File: src/rtl/rv_serializer_if.sv
// Handshake bundle between an entry source, the rv_serializer and a beat sink.
// out_last exists only when RV_SERIALIZER_LAST_EN is defined.
interface rv_serializer_if #(
    parameter int ENTRY_WIDTH = 32,
    parameter int BEAT_WIDTH  = 8
);
    localparam int N_BEATS   = ENTRY_WIDTH / BEAT_WIDTH;
    localparam int IDX_WIDTH = (N_BEATS > 2) ? $clog2(N_BEATS) : 1;

    logic                   in_ready;
    logic                   in_valid;
    logic [ENTRY_WIDTH-1:0] in_data;
    logic                   out_ready;
    logic                   out_valid;
    logic [BEAT_WIDTH-1:0]  out_data;
    logic [IDX_WIDTH-1:0]   beat_idx;
`ifdef RV_SERIALIZER_LAST_EN
    logic                   out_last;

    modport slave  (input  in_valid, in_data, out_ready,
                    output in_ready, out_valid, out_data, beat_idx, out_last);
    modport master (output in_valid, in_data, out_ready,
                    input  in_ready, out_valid, out_data, beat_idx, out_last);
`else
    modport slave  (input  in_valid, in_data, out_ready,
                    output in_ready, out_valid, out_data, beat_idx);
    modport master (output in_valid, in_data, out_ready,
                    input  in_ready, out_valid, out_data, beat_idx);
`endif
endinterface

File: src/rtl/rv_serializer.sv
// Splits each ENTRY_WIDTH entry into N_BEATS beats, LSB beat first, with no bubble between entries.
// Optional feature macro: RV_SERIALIZER_LAST_EN adds out_last on the final beat of an entry.
module rv_serializer #(
    parameter int ENTRY_WIDTH = 32,
    parameter int BEAT_WIDTH  = 8
) (
    input  logic           clk,
    input  logic           rst,
    rv_serializer_if.slave bus
);
    localparam int N_BEATS   = ENTRY_WIDTH / BEAT_WIDTH;
    localparam int IDX_WIDTH = (N_BEATS > 2) ? $clog2(N_BEATS) : 1;
    localparam logic [IDX_WIDTH-1:0] LAST_IDX = IDX_WIDTH'(N_BEATS - 1);

    typedef enum logic [0:0] {
        ST_IDLE = 1'b0,
        ST_BUSY = 1'b1
    } state_e;

    generate
        if ((ENTRY_WIDTH % BEAT_WIDTH) != 0 || N_BEATS < 2) begin : g_bad_params
            $error("rv_serializer: ENTRY_WIDTH must be a multiple of BEAT_WIDTH with at least 2 beats");
        end
    endgenerate

    state_e                 state_q, state_d;
    logic [ENTRY_WIDTH-1:0] hold_q, hold_d;
    logic [IDX_WIDTH-1:0]   idx_q, idx_d;
    logic                   last_beat_s;

    assign last_beat_s = (idx_q == LAST_IDX);

    // State, hold register and beat index; reset wins over any handshake
    always_ff @(posedge clk) begin
        if (rst) begin
            state_q <= ST_IDLE;
            hold_q  <= {ENTRY_WIDTH{1'b0}};
            idx_q   <= {IDX_WIDTH{1'b0}};
        end else begin
            state_q <= state_d;
            hold_q  <= hold_d;
            idx_q   <= idx_d;
        end
    end

    // Next state: accept in IDLE, advance on beat handshake, reload on last beat
    always_comb begin
        state_d = state_q;
        hold_d  = hold_q;
        idx_d   = idx_q;
        case (state_q)
            ST_IDLE: begin
                if (bus.in_valid) begin
                    hold_d  = bus.in_data;
                    idx_d   = {IDX_WIDTH{1'b0}};
                    state_d = ST_BUSY;
                end else begin
                    state_d = ST_IDLE;
                end
            end
            ST_BUSY: begin
                if (!bus.out_ready) begin
                    state_d = ST_BUSY;
                end else if (!last_beat_s) begin
                    idx_d = idx_q + IDX_WIDTH'(1);
                end else if (bus.in_valid) begin
                    // final beat leaves while the next entry loads: no idle cycle
                    hold_d  = bus.in_data;
                    idx_d   = {IDX_WIDTH{1'b0}};
                    state_d = ST_BUSY;
                end else begin
                    hold_d  = {ENTRY_WIDTH{1'b0}};
                    idx_d   = {IDX_WIDTH{1'b0}};
                    state_d = ST_IDLE;
                end
            end
            default: begin
                hold_d  = {ENTRY_WIDTH{1'b0}};
                idx_d   = {IDX_WIDTH{1'b0}};
                state_d = ST_IDLE;
            end
        endcase
    end

    // Outputs: beat side purely from registers, in_ready the only path from out_ready
    always_comb begin
        bus.in_ready  = 1'b0;
        bus.out_valid = 1'b0;
        bus.out_data  = {BEAT_WIDTH{1'b0}};
        bus.beat_idx  = idx_q;
        case (state_q)
            ST_IDLE: begin
                bus.in_ready = 1'b1;
            end
            ST_BUSY: begin
                bus.in_ready  = last_beat_s && bus.out_ready;
                bus.out_valid = 1'b1;
                bus.out_data  = BEAT_WIDTH'(hold_q >> (int'(idx_q) * BEAT_WIDTH));
            end
            default: begin
                bus.in_ready = 1'b0;
            end
        endcase
    end

`ifdef RV_SERIALIZER_LAST_EN
    assign bus.out_last = (state_q == ST_BUSY) && last_beat_s;
`endif

endmodule

File: src/flat_wrapper.sv
// flat-port wrapper written by rule: the top's interface ports become plain ports
module rv_serializer_flat 
#(
    parameter int ENTRY_WIDTH = 32,
    parameter int BEAT_WIDTH  = 8
)
  (clk, rst, bus_in_valid, bus_in_data, bus_out_ready, bus_in_ready, bus_out_valid, bus_out_data, bus_beat_idx);
  rv_serializer_if #(.ENTRY_WIDTH(ENTRY_WIDTH), .BEAT_WIDTH(BEAT_WIDTH)) bus_i ();
  input  logic clk;
  input  logic rst;
  input wire logic [$bits(bus_i.in_valid)-1:0] bus_in_valid;
  input wire logic [$bits(bus_i.in_data)-1:0] bus_in_data;
  input wire logic [$bits(bus_i.out_ready)-1:0] bus_out_ready;
  output wire logic [$bits(bus_i.in_ready)-1:0] bus_in_ready;
  output wire logic [$bits(bus_i.out_valid)-1:0] bus_out_valid;
  output wire logic [$bits(bus_i.out_data)-1:0] bus_out_data;
  output wire logic [$bits(bus_i.beat_idx)-1:0] bus_beat_idx;
  assign bus_i.in_valid = bus_in_valid;
  assign bus_i.in_data = bus_in_data;
  assign bus_i.out_ready = bus_out_ready;
  assign bus_in_ready = bus_i.in_ready;
  assign bus_out_valid = bus_i.out_valid;
  assign bus_out_data = bus_i.out_data;
  assign bus_beat_idx = bus_i.beat_idx;
  rv_serializer #(.ENTRY_WIDTH(ENTRY_WIDTH), .BEAT_WIDTH(BEAT_WIDTH)) u_core (.clk(clk), .rst(rst), .bus(bus_i));
endmodule
File: config.mk
export PLATFORM = asap7
export DESIGN_NAME = rv_serializer_flat
export DESIGN_NICKNAME = d
export VERILOG_FILES = /design/src/rtl/rv_serializer_if.sv /design/src/rtl/rv_serializer.sv /design/src/flat_wrapper.sv
export SDC_FILE = /design/constraint.sdc
export NUM_CORES = 1
export LEC_CHECK = 0
export BUFFER_PORTS_ARGS = -buffer_cell BUFx2_ASAP7_75t_R
export CAP_MARGIN = 20
export CORE_MARGIN = 1.2
export CORE_UTILIZATION = 55
export CORNER = BC
export DETAILED_ROUTE_END_ITERATION = 8
export GPL_ROUTABILITY_DRIVEN = 0
export HOLD_SLACK_MARGIN = 15.0
export PLACE_DENSITY = 0.81
export REMOVE_ABC_BUFFERS = 1
export SLEW_MARGIN = 20
export SYNTH_ARGS = -nofsm -noshare
export SYNTH_HDL_FRONTEND = slang
export SYNTH_SLANG_ARGS = --single-unit
File: constraint.sdc
# times in ps, capacitances in fF
create_clock -name clk -period 180 [get_ports clk]
set_input_delay 27 -clock clk [delete_from_list [all_inputs] [get_ports clk]]
set_output_delay 27 -clock clk [all_outputs]
set_load 10 [all_outputs]
==> results of run 1 <==
## power breakdown
| part | switching [µW] | internal, µW | leakage, µW |
|---|---|---|---|
| Sequential | 15.4 | 315 | 0.00579 |
| Combinational | 90.0 | 109 | 0.0201 |
| Clock | 90.6 | 44.8 | 0.000261 |
## logic make-up (layout without fill, tap and decap cells)
| group | count (synthesis) | in the layout |
|---|---|---|
| and+or+nand+nor | 88 | 88 |
| AOI/OAI and AO/OA | 63 | 63 |
| buffers and inverters | 42 | 134 |
| DFF | 35 | 35 |
| xor gates and xnor gates | 1 | 1 |
## worst reg2reg max path, stage by stage, from the launching register on
cell	delay, ps
DFFHQNx2_ASAP7_75t_R	56
BUFx6f_ASAP7_75t_R	22
INVx5_ASAP7_75t_R	7
BUFx6f_ASAP7_75t_R	12
AO32x2_ASAP7_75t_R	30
BUFx3_ASAP7_75t_R	18
BUFx6f_ASAP7_75t_R	14
AND3x1_ASAP7_75t_R	18
AO21x2_ASAP7_75t_R	12
## placed cells by master, fill, tap and decap left out, types with 4 or more instances in the layout
master	synthesis	routed
NAND2x1_ASAP7_75t_R	16	16
OA21x2_ASAP7_75t_R	10	10
NOR2x1_ASAP7_75t_R	32	32
OA211x2_ASAP7_75t_R	16	16
AO21x2_ASAP7_75t_R	30	30
AND3x1_ASAP7_75t_R	35	34
AOI21x1_ASAP7_75t_R	4	4
BUFx3_ASAP7_75t_R	2	11
BUFx2_ASAP7_75t_R	11	78
DFFHQNx1_ASAP7_75t_R	35	33
BUFx6f_ASAP7_75t_R	8	19
INVx1_ASAP7_75t_R	20	18
## sequential cells by signal, summed over array words and instances (netlist names)
signal	cells
u_core.bus.beat_idx	2
u_core.hold_q	32
u_core.state_q	1
## final timing paths
kind                                              from           endpoint  slack, ps  cells past startpoint
worst max-delay path            u_core.bus.beat_idx[0]    bus_out_data[3]        -29                      5
worst min-delay path                    bus_in_data[8]   u_core.hold_q[8]         21                      4
worst max register to register  u_core.bus.beat_idx[0]  u_core.hold_q[28]        -17                      8
worst min register to register       u_core.hold_q[31]  u_core.hold_q[31]         51                      2
## what timing repair did
action	CTS	global route
endpoints found under the hold margin	35	0
hold buffers	34	0
setup buffers	2	4
pin swaps	13	12
endpoints found under the setup margin	10	39
cloned	3	7
resized for setup	43	24
## Yosys cell counts
| master | n |
|---|---|
| AND3x1_ASAP7_75t_R | 35 |
| DFFHQNx1_ASAP7_75t_R | 35 |
| NOR2x1_ASAP7_75t_R | 32 |
| AO21x2_ASAP7_75t_R | 30 |
| INVx1_ASAP7_75t_R | 20 |
| NAND2x1_ASAP7_75t_R | 16 |
| OA211x2_ASAP7_75t_R | 16 |
| BUFx2_ASAP7_75t_R | 11 |
| OA21x2_ASAP7_75t_R | 10 |
| BUFx6f_ASAP7_75t_R | 8 |
| AOI21x1_ASAP7_75t_R | 4 |
| AO21x1_ASAP7_75t_R | 2 |
| BUFx3_ASAP7_75t_R | 2 |
| OR3x1_ASAP7_75t_R | 2 |
| AND2x2_ASAP7_75t_R | 1 |
| AO32x2_ASAP7_75t_R | 1 |
| INVx4_ASAP7_75t_R | 1 |
| NOR2x2_ASAP7_75t_R | 1 |
| OR2x4_ASAP7_75t_R | 1 |
| XNOR2x2_ASAP7_75t_R | 1 |
## final cells by class
class                           instances  area (µm²)
Multi-Input combinational cell        152        14.8
Timing Repair Buffer                  107        10.0
Sequential cell                        35        10.2
Tap cell                               50        1.46
Fill cell                             240        9.75
Clock buffer                            6       0.437
Inverter                               21        1.02
## stage by stage
stage | setup TNS [ps] | power [µW] | hold WS [ps]
2_1_floorplan | -3155 | 441 | 21.7
3_3_place_gp | 0 | 488 | 49.6
3_5_place_dp | 0 | 489 | 49.7
4_1_cts | -306 | 645 | 20.4
5_1_grt | -790 | 681 | 19.6
6_report | -575 | 664 | 20.9
## metal layers
layer | part of all wire [%] | vias to the layer above | routed length [µm]
M7 | 0 | - | 0
M3 | 49 | 134 | 302
M2 | 35 | 1177 | 219
M1 | - | 946 | -
M6 | 0 | 0 | 0
M4 | 11 | 32 | 68
M5 | 4.5 | 0 | 28
==> metrics.log, run 1 <==
INFO  metric firstDrtPassIters = 4
INFO  metric drive_gt1_share = 56.1%
INFO  metric synth-xor-area-share = 0.573%
INFO  metric cts.htree.levels = 2
INFO  metric share_of_synthesized_cell_area_in_full_adder_half_adder_and_majority_cells = 0%
INFO  metric timing.hold.worst.class = in2reg
INFO  metric rsz_0062_raised_after_global_routing = yes
INFO  metric max-clock-path-buffers = 2
INFO  metric grt_max_degree = 35
INFO  metric detail_route.drc_violations = 0
INFO  metric vias_after_detailed_routing = 2,289
INFO  metric io_pins = 48
INFO  metric synth.avg_cell_area = 0.122 µm²
INFO  metric fmax = 4770 MHz
INFO  metric antenna_cells_inserted = 0
INFO  metric fin_util = 79.6%
INFO  metric max-vdd-ir-drop = 4.36 mV
INFO  metric dp_slack = 7.42 ps
INFO  metric tightestPinTransition = 109 ps
INFO  metric final_cell_area = 38.0 µm²
INFO  metric worstPathRequired = 153 ps
INFO  metric die-height = 9.53 µm
INFO  metric syn_inst = 229
INFO  metric stdcell_count = 371
INFO  metric dpl.cell_count = 316
INFO  metric timing.final.setup_violations = 42
INFO  metric power_per_cell_area = 17,500 nW/µm²
INFO  metric synth.distinct_cells = 20
INFO  metric synthesis.yosys.warnings = 1
INFO  metric crit_top_cell = BUFx6f_ASAP7_75t_R
INFO  metric cpMaxStageDelayCell = DFFHQNx2_ASAP7_75t_R
INFO  metric final_min_period_over_clock_period = 116%
INFO  metric die_width = 9.53 µm
INFO  metric cells_along_the_critical_path = BUFx6f -> NAND2x1 -> OA211x2 -> OA21x2 -> BUFx6f
INFO  metric port-buffer-count = 47
INFO  metric post_dp_hpwl = 349 µm
INFO  metric simple_gate_area_share_of_the_yosys_netlist = 27.8%
INFO  metric cts_tree = built
INFO  metric critPathLaunchType = register
INFO  metric finalClockSkew = 2.87 ps
INFO  metric netlist_top_cells_area = DFFHQNx1_ASAP7_75t_R, AND3x1_ASAP7_75t_R, AO21x2_ASAP7_75t_R
INFO  metric finalWorstPathRequiredPeriod = 209 ps
INFO  metric core_region_area = 47.7 µm²
INFO  metric initialDrtViolationCount = 51
INFO  metric critical_path_peak_fanout = 6
INFO  metric synth-compound-area-share = 24.0%
INFO  metric endpoint_kind_of_the_worst_setup_timing_path = primary output
INFO  metric rows = 25
INFO  metric timing.critical_path.buf_inv = 2
INFO  metric grt_util_m4 = 3.47%
INFO  metric post-route-worst-setup-slack = -29.4 ps
INFO  metric nets = 358
INFO  metric syn_area = 28.0 µm²
INFO  metric drt-vias-per-instance = 6.17
INFO  metric drt-total-wl = 618 µm
INFO  metric clk-insertion-delay-late = 37 ps
INFO  metric post_dp_cell_area = 31.9 µm²
INFO  metric timing.setup.critical_path_class = reg2out
INFO  metric report.final.slew_viol_count = 0
INFO  metric synth_top_area_share = 36.5%
INFO  metric grt-busiest-layer = M2
INFO  metric outcome = finished with violations
INFO  metric failing_checks = negative setup slack
INFO  metric grt_remaining_overflow = 0
INFO  metric cp_top_family = flip-flops
INFO  metric gr-usage-m2 = 16.9%
INFO  metric post_route_antenna_net_violation_count = 0
INFO  metric synth_comb_area_leader = simple AND/OR/NAND/NOR gates
INFO  metric die_area = 90.9 µm²
INFO  metric globalRouteTotalUtil = 8.12%
INFO  metric synth_largest_area_cell = DFFHQNx1_ASAP7_75t_R
INFO  metric first_global_vias = 2,173
INFO  metric ys_seq_area_share = 36.5%
INFO  metric slew_headroom = 66.1%
INFO  metric crit_arrival = 182 ps
INFO  metric drt-wirelength-per-cell = 1.67 µm
INFO  metric clkTransAtPathRegs = 22 ps
INFO  metric cts_buffers = 5
INFO  metric grt_first_pass_wirelength = 950 µm
INFO  metric p_leak = 0.0261 µW
INFO  metric clock_sinks = 35
INFO  metric final-hold-violation-count = 0
INFO  metric postSynthRegisterBits = 35
INFO  metric cts.root.buffer_cell = BUFx2_ASAP7_75t_R
INFO  metric synthToLayoutAreaGrowth = 35.8%
INFO  metric timing.critical_path.slowest_cell_delay = 55 ps
INFO  metric max-cap-violations = 0
INFO  metric globalRoutem3Util = 16.3%
INFO  metric floorplan.initialDensity = 58.6%
No activity file was read; power rests on OpenSTA's default activity.
==> run 2: changes to the inputs <==
- SKIP_CTS_REPAIR_TIMING: default -> 1
- SLEW_MARGIN: 20 -> 30
==> metrics.log, run 2 (synthesized netlist as in run 1, its figures left out) <==
INFO  metric timing.hold.worst.class = in2reg
INFO  metric grt_util_m4 = 3.24% (-0.23 points)
INFO  metric cells_along_the_critical_path = BUFx6f -> NAND2x1 -> OA211x2 -> OA21x2 -> BUFx6f
INFO  metric globalRouteTotalUtil = 7.06% (-1.1 points)
INFO  metric layout_commonest_cell = BUFx2_ASAP7_75t_R
INFO  metric final.fill_count = 253 (+5.4%)
INFO  metric timing.reg2reg.worst_path_depth = 7 (-1)
INFO  metric synthToLayoutAreaGrowth = 31.1%
INFO  metric tightestPinTransition = 104 ps (-4.99 ps)
INFO  metric worstPathRequired = 153 ps (about the same)
INFO  metric cts.root.buffer_cell = BUFx2_ASAP7_75t_R
INFO  metric drt-total-wl = 570 µm (-7.8%)
INFO  metric cts.htree.levels = 2 (unchanged)
INFO  metric clk-insertion-delay-late = 37 ps (about the same)
INFO  metric grt_max_degree = 35 (unchanged)
INFO  metric drive_gt1_share = 55.0% (-1.1 points)
INFO  metric critPathLaunchType = register
INFO  metric swShare = 29.5% (-0.032 points)
INFO  metric core_region_area = 47.7 µm² (unchanged)
INFO  metric detail_route.drc_violations = 0 (unchanged)
INFO  metric final_min_period_over_clock_period = 116% (-0.25 points)
INFO  metric rsz_0062_raised_after_global_routing = yes
INFO  metric p_int = 457 µW (-2.4%)
INFO  metric max-cap-violations = 0 (unchanged)
INFO  metric largest_reg_flops = 32 (unchanged)
INFO  metric routed-wl-m4 = 52 µm (-24%)
INFO  metric worst-r2r-setup-slack = -10 ps (+8 ps)
INFO  metric multiInputGateArea = 14.9 µm² (+0.39%)
INFO  metric grt_first_pass_wirelength = 821 µm (-14%)
INFO  metric timing.final.setup_violations = 41 (-2.4%)
INFO  metric hold_depth = 4 (unchanged)
INFO  metric cts_tree = built
INFO  metric nets = 348 (-2.8%)
INFO  metric fin_util = 76.8% (-2.7 points)
INFO  metric timing.critical_path.slowest_cell_delay = 55 ps (about the same)
INFO  metric setup_tns = -428 ps (+148 ps)
INFO  metric grt_remaining_overflow = 0 (unchanged)
INFO  metric finalClockSkew = 2.90 ps (+0.0370 ps)
INFO  metric cts_buffers = 5 (unchanged)
INFO  metric drt-vias-per-instance = 6.16 (-0.15%)
INFO  metric die-height = 9.53 µm (unchanged)
INFO  metric crit_top_cell = BUFx6f_ASAP7_75t_R
INFO  metric seq_power_share = 51.0% (+1.3 points)
INFO  metric initialDrtViolationCount = 33 (-35%)
INFO  metric critical_path_depth = 5 (unchanged)
INFO  metric detail_route.wirelength.m2 = 214 µm (-2.3%)
INFO  metric timing.critical_path.buf_inv = 2 (unchanged)
INFO  metric max-clock-path-buffers = 2 (unchanged)
INFO  metric finalWorstPathRequiredPeriod = 209 ps (-0.454 ps)
INFO  metric net_switching_power = 191 µW (-2.6%)
INFO  metric clkTransAtPathRegs = 22 ps (about the same)
INFO  metric largest_register = u_core.hold_q
INFO  metric cpMaxStageDelayCell = DFFHQNx2_ASAP7_75t_R
INFO  metric stdcell_count = 361 (-2.7%)
INFO  metric first_global_vias = 1,931 (-11%)
INFO  metric post_route_antenna_net_violation_count = 0 (unchanged)
INFO  metric post-route-worst-setup-slack = -29.0 ps (+0.454 ps)
INFO  metric io_pins = 48 (unchanged)
INFO  metric globalRoutem3Util = 13.3% (-3.0 points)
INFO  metric final_cell_mix = BUFx2_ASAP7_75t_R, AND3x1_ASAP7_75t_R, DFFHQNx1_ASAP7_75t_R
INFO  metric critical_path_peak_fanout = 6 (unchanged)
INFO  metric p_leak = 0.0248 µW (-5.2%)
INFO  metric port-buffer-count = 47 (unchanged)
INFO  metric vias_after_detailed_routing = 2,224 (-2.8%)
INFO  metric clock_power_share = 20.8% (+0.4 points)
INFO  metric drt-wirelength-per-cell = 1.58 µm (-5.2%)
INFO  metric post_dp_hpwl = 349 µm (unchanged)
INFO  metric slew_headroom = 67.6% (+1.6 points)
INFO  metric gr-usage-m2 = 15.0% (-1.9 points)
INFO  metric fmax = 4790 MHz (+0.22%)
INFO  metric dpl.cell_count = 316 (unchanged)
INFO  metric crit_arrival = 182 ps (about the same)
INFO  metric cp_top_family = flip-flops
INFO  metric failing_checks = negative setup slack
INFO  metric rows = 25 (unchanged)
INFO  metric floorplan.initialDensity = 58.6% (unchanged)
INFO  metric report.final.slew_viol_count = 0 (unchanged)
INFO  metric max-vdd-ir-drop = 4.14 mV (-5.1%)
INFO  metric endpoint_kind_of_the_worst_setup_timing_path = primary output
INFO  metric grt-busiest-layer = M2
INFO  metric worst_hold_slack = 20.8 ps (-0.137 ps)
INFO  metric die_width = 9.53 µm (unchanged)
INFO  metric firstDrtPassIters = 4 (unchanged)
INFO  metric die_area = 90.9 µm² (unchanged)
INFO  metric timing.setup.critical_path_class = reg2out
INFO  metric clock_sinks = 35 (unchanged)
INFO  metric outcome = finished with violations
INFO  metric layout.area.seq = 10.2 µm² (unchanged)
INFO  metric power_per_cell_area = 17,700 nW/µm² (+1.0%)
INFO  metric final-hold-violation-count = 0 (unchanged)
INFO  metric pwr-share-comb = 28.3% (-1.6 points)
INFO  metric antenna_cells_inserted = 0 (unchanged)
INFO  metric dr_wl_m3 = 274 µm (-9.3%)
run 2: changes by cell type in the layout (fill, tap and decap cells not counted):
cell and change:
BUFx6f_ASAP7_75t_R -5, BUFx3_ASAP7_75t_R -3, BUFx12f_ASAP7_75t_R -1, BUFx4f_ASAP7_75t_R -1, NAND2x1_ASAP7_75t_R -1, NAND2x2_ASAP7_75t_R +1
run 2: per-stage QoR:
step | total power, µW | worst slack (ps) | instance area, µm²
2_1_floorplan | 441 | -85.4 | 25.8
3_3_place_gp | 488 | 7.86 | 31.9
3_5_place_dp | 489 | 7.42 | 31.9
4_1_cts | 614 | -36.0 | 32.3
5_1_grt | 665 | -33.8 | 36.7
6_report | 648 | -29.0 | 36.7
run 2: worst min-delay path: stages:
cell	delay [ps]
BUFx2_ASAP7_75t_R	10
BUFx2_ASAP7_75t_R	12
AND3x1_ASAP7_75t_R	10
AO21x1_ASAP7_75t_R	12
run 2: worst paths after layout:
kind	from	to
min reg2reg	u_core.hold_q[31]	u_core.hold_q[31]
min	bus_in_data[8]	u_core.hold_q[8]
max reg2reg	u_core.bus.beat_idx[0]	u_core.hold_q[26]
max	u_core.bus.beat_idx[0]	bus_out_data[1]
run 2: power groups by stage:
stage	Sequential [µW]	Clock, µW	Combinational (µW)
final	330	135	183
after global routing	331	143	191
after CTS	328	136	150
after detailed placement	340	0	150
after global placement	339	0	149
after floorplan	344	0	97.2
run 2: area by class of cell:
cell class	instances	share of cell area, %
multi-input combinational	152	40.6
sequential	35	27.9
timing repair buffer	97	23.5
clock buffer	6	1.19
inverter	21	2.78
tap	50	3.97
run 2: per-layer routing:
metal | part of all wire (%) | vias up
M3 | 48 | 116
M2 | 38 | 1154
M5 | 4.9 | 0
M1 | - | 926
M7 | 0 | -
M6 | 0 | 0
M4 | 9.1 | 28
==> run 3: changes to the inputs <==
- BUFFER_PORTS_ARGS: -buffer_cell BUFx2_ASAP7_75t_R -> -buffer_cell BUFx4_ASAP7_75t_R
- CORE_UTILIZATION: 55 -> 49
- PLACE_DENSITY: 0.81 -> 0.77
- clock period: 180 -> 170 ps (I/O delays scaled with it)
==> metrics.log, run 3 (synthesized netlist as in run 1, its figures left out) <==
INFO  metric drt-vias-per-instance = 6.10 (-0.97%)
INFO  metric grt-busiest-layer = M2
INFO  metric outcome = finished with violations
INFO  metric slew_headroom = 63.9% (-3.7 points)
INFO  metric antenna_cells_inserted = 0 (unchanged)
INFO  metric final_cell_mix = BUFx2_ASAP7_75t_R, BUFx4_ASAP7_75t_R, AND3x1_ASAP7_75t_R
INFO  metric synthToLayoutAreaGrowth = 40.6%
INFO  metric detail_route.wirelength.m2 = 225 µm (+5.1%)
INFO  metric timing.final.setup_violations = 43 (+4.9%)
INFO  metric tightestPinTransition = 115 ps (+11.9 ps)
INFO  metric final.fill_count = 305 (+21%)
INFO  metric rows = 27 (+8.0%)
INFO  metric grt_first_pass_wirelength = 873 µm (+6.3%)
INFO  metric post_dp_cell_area = 33.9 µm² (+6.4%)
INFO  metric drt-total-wl = 587 µm (+3.0%)
INFO  metric first_global_vias = 2,037 (+5.5%)
INFO  metric worst-r2r-setup-slack = -17 ps (-7 ps)
INFO  metric floorplan.initialDensity = 51.1% (-7.5 points)
INFO  metric whs_endpoint = u_core.bus.beat_idx[1]
INFO  metric port-buffer-count = 47 (unchanged)
INFO  metric die-height = 9.96 µm (+4.4%)
INFO  metric post_route_antenna_net_violation_count = 0 (unchanged)
INFO  metric grt_max_degree = 35 (unchanged)
INFO  metric timing.hold.worst.class = in2reg
INFO  metric cts_buffers = 5 (unchanged)
INFO  metric report.final.slew_viol_count = 0 (unchanged)
INFO  metric final_min_period_over_clock_period = 122%
INFO  metric cpMaxStageDelayCell = DFFHQNx2_ASAP7_75t_R
INFO  metric grt_util_m4 = 2.26% (-0.98 points)
INFO  metric final-hold-violation-count = 0 (unchanged)
INFO  metric endpoint_kind_of_the_worst_setup_timing_path = primary output
INFO  metric max-cap-violations = 0 (unchanged)
INFO  metric vias_after_detailed_routing = 2,300 (+3.4%)
INFO  metric largest_register = u_core.hold_q
INFO  metric hold_depth = 4 (unchanged)
INFO  metric finalWorstPathRequiredPeriod = 207 ps
INFO  metric worstPathRequired = 145 ps (-9 ps)
INFO  metric stdcell_count = 377 (+4.4%)
INFO  metric critPathLaunchType = register
INFO  metric firstDrtPassIters = 4 (unchanged)
INFO  metric die_width = 9.96 µm (+4.4%)
INFO  metric max-vdd-ir-drop = 5.12 mV (+23%)
INFO  metric clock_sinks = 35 (unchanged)
INFO  metric p_total = 773 µW (+19%)
INFO  metric rsz_0062_raised_after_global_routing = yes
INFO  metric dpl.cell_count = 325 (+2.8%)
INFO  metric cp_top_family = flip-flops
INFO  metric timing.reg2reg.worst_path_depth = 7 (unchanged)
INFO  metric nets = 358 (+2.9%)
INFO  metric power_per_cell_area = 19,700 nW/µm² (+11%)
INFO  metric die_area = 99.1 µm² (+9.1%)
INFO  metric p_leak = 0.0274 µW (+11%)
INFO  metric detail_route.drc_violations = 0 (unchanged)
INFO  metric clk-insertion-delay-late = 39 ps (+2 ps)
INFO  metric globalRouteTotalUtil = 6.81% (-0.25 points)
INFO  metric crit_top_cell = BUFx6f_ASAP7_75t_R
INFO  metric timing.critical_path.buf_inv = 2 (unchanged)
INFO  metric largest_reg_flops = 32 (unchanged)
INFO  metric max-clock-path-buffers = 2 (unchanged)
INFO  metric worst_hold_slack = 19.6 ps (-1.21 ps)
INFO  metric globalRoutem3Util = 12.4% (-0.95 points)
INFO  metric cts_tree = built
INFO  metric dr_wl_m3 = 280 µm (+2.2%)
INFO  metric cts.htree.levels = 2 (unchanged)
INFO  metric cells_along_the_critical_path = BUFx6f -> NAND2x1 -> OA211x2 -> OA21x2 -> BUFx6f
INFO  metric cts.root.buffer_cell = BUFx2_ASAP7_75t_R
INFO  metric drt-wirelength-per-cell = 1.56 µm (-1.4%)
INFO  metric grt_remaining_overflow = 0 (unchanged)
INFO  metric regToRegEndpoint = u_core.hold_q[25]
INFO  metric post_dp_hpwl = 376 µm (+7.7%)
INFO  metric hp-start = bus_out_ready
INFO  metric failing_checks = negative setup slack
INFO  metric timing.setup.critical_path_class = reg2out
INFO  metric routed-wl-m4 = 47 µm (-9.6%)
INFO  metric timing.critical_path.slowest_cell_delay = 55 ps (about the same)
INFO  metric post-route-worst-setup-slack = -37.5 ps (-8.47 ps)
INFO  metric clkTransAtPathRegs = 26 ps (+3 ps)
INFO  metric fmax = 4820 MHz
INFO  metric finalClockSkew = 3.54 ps (+0.637 ps)
INFO  metric layout_commonest_cell = BUFx2_ASAP7_75t_R
INFO  metric core_region_area = 54.7 µm² (+15%)
INFO  metric final_cell_area = 39.4 µm² (+7.3%)
INFO  metric critical_path_peak_fanout = 6 (unchanged)
INFO  metric gr-usage-m2 = 15.2% (+0.24 points)
INFO  metric initialDrtViolationCount = 39 (+18%)
INFO  metric timing.rr.start = u_core.bus.beat_idx[0]
INFO  metric crit_arrival = 182 ps (about the same)
INFO  metric io_pins = 48 (unchanged)
INFO  metric drive_gt1_share = 56.0% (+1.1 points)
-- run 3: changes by cell type in the layout (fill, tap and decap cells not counted) --
cell | before | now
NAND2x2_ASAP7_75t_R | 1 | 0
BUFx6f_ASAP7_75t_R | 14 | 20
BUFx4f_ASAP7_75t_R | 1 | 2
BUFx12_ASAP7_75t_R | 0 | 1
BUFx4_ASAP7_75t_R | 0 | 36
BUFx3_ASAP7_75t_R | 8 | 13
NAND2x1_ASAP7_75t_R | 15 | 16
BUFx2_ASAP7_75t_R | 78 | 40
INVx1_ASAP7_75t_R | 18 | 19
-- run 3: through the flow --
| stage | setup slack, ps | util (%) | setup TNS, ps |
|---|---|---|---|
| final | -37.5 | 71.9 | -787 |
| after global routing | -43.0 | 71.9 | -973 |
| after CTS | -46.4 | 63.4 | -432 |
| after detailed placement | -0.0234 | 62.0 | -0.0234 |
| after global placement | 0.663 | 62.0 | 0 |
| after floorplan | -95.4 | - | -3585 |
-- run 3: worst max path at each step --
| stage | start | end | slack [ps] | depth (start not counted) |
|---|---|---|---|---|
| 2_1_floorplan | u_core.bus.beat_idx[0] | u_core.hold_q[0] | -95 | 4 |
| 3_3_place_gp | u_core.bus.beat_idx[1] | bus_out_data[5] | 0.7 | 4 |
| 3_5_place_dp | u_core.bus.beat_idx[1] | bus_out_data[5] | -0.02 | 4 |
| 4_1_cts | u_core.bus.beat_idx[1] | bus_out_data[5] | -46 | 4 |
| 5_1_grt | u_core.bus.beat_idx[0] | bus_out_data[5] | -43 | 5 |
| 6_report | u_core.bus.beat_idx[0] | bus_out_data[5] | -37 | 5 |
-- run 3: power breakdown --
part / total [µW] / internal (µW) / leakage [µW] / switching (µW)
logic: 219 / 125 / 0.0211 / 94.7
registers: 348 / 333 / 0.00579 / 14.9
clock network: 206 / 96.7 / 0.000582 / 109
total: 773 / 554 / 0.0274 / 219
-- run 3: per-layer routing --
layer	part of all wire (%)	vias up
M4	8.0	34
M7	0	-
M6	0	0
M5	5.8	0
M2	38	1191
M1	-	948
M3	48	127
-- run 3: final cells by class --
cell class | instances | area, µm² | share of cell area (%)
timing repair buffer | 107 | 10.9 | 27.8
inverter | 21 | 0.991 | 2.52
clock buffer | 7 | 0.714 | 1.82
multi-input combinational | 152 | 14.8 | 37.7
clock inverter | 1 | 0.0729 | 0.185
sequential | 35 | 10.2 | 26.0
tap | 54 | 1.57 | 4.00
-- run 3: worst reg2reg max path, stage delays in order (launching register included) --
cell,delay [ps]
DFFHQNx2_ASAP7_75t_R,57
BUFx6f_ASAP7_75t_R,22
INVx5_ASAP7_75t_R,9
BUFx6f_ASAP7_75t_R,12
AO32x2_ASAP7_75t_R,27
BUFx6f_ASAP7_75t_R,20
AND3x1_ASAP7_75t_R,22
AO21x2_ASAP7_75t_R,12
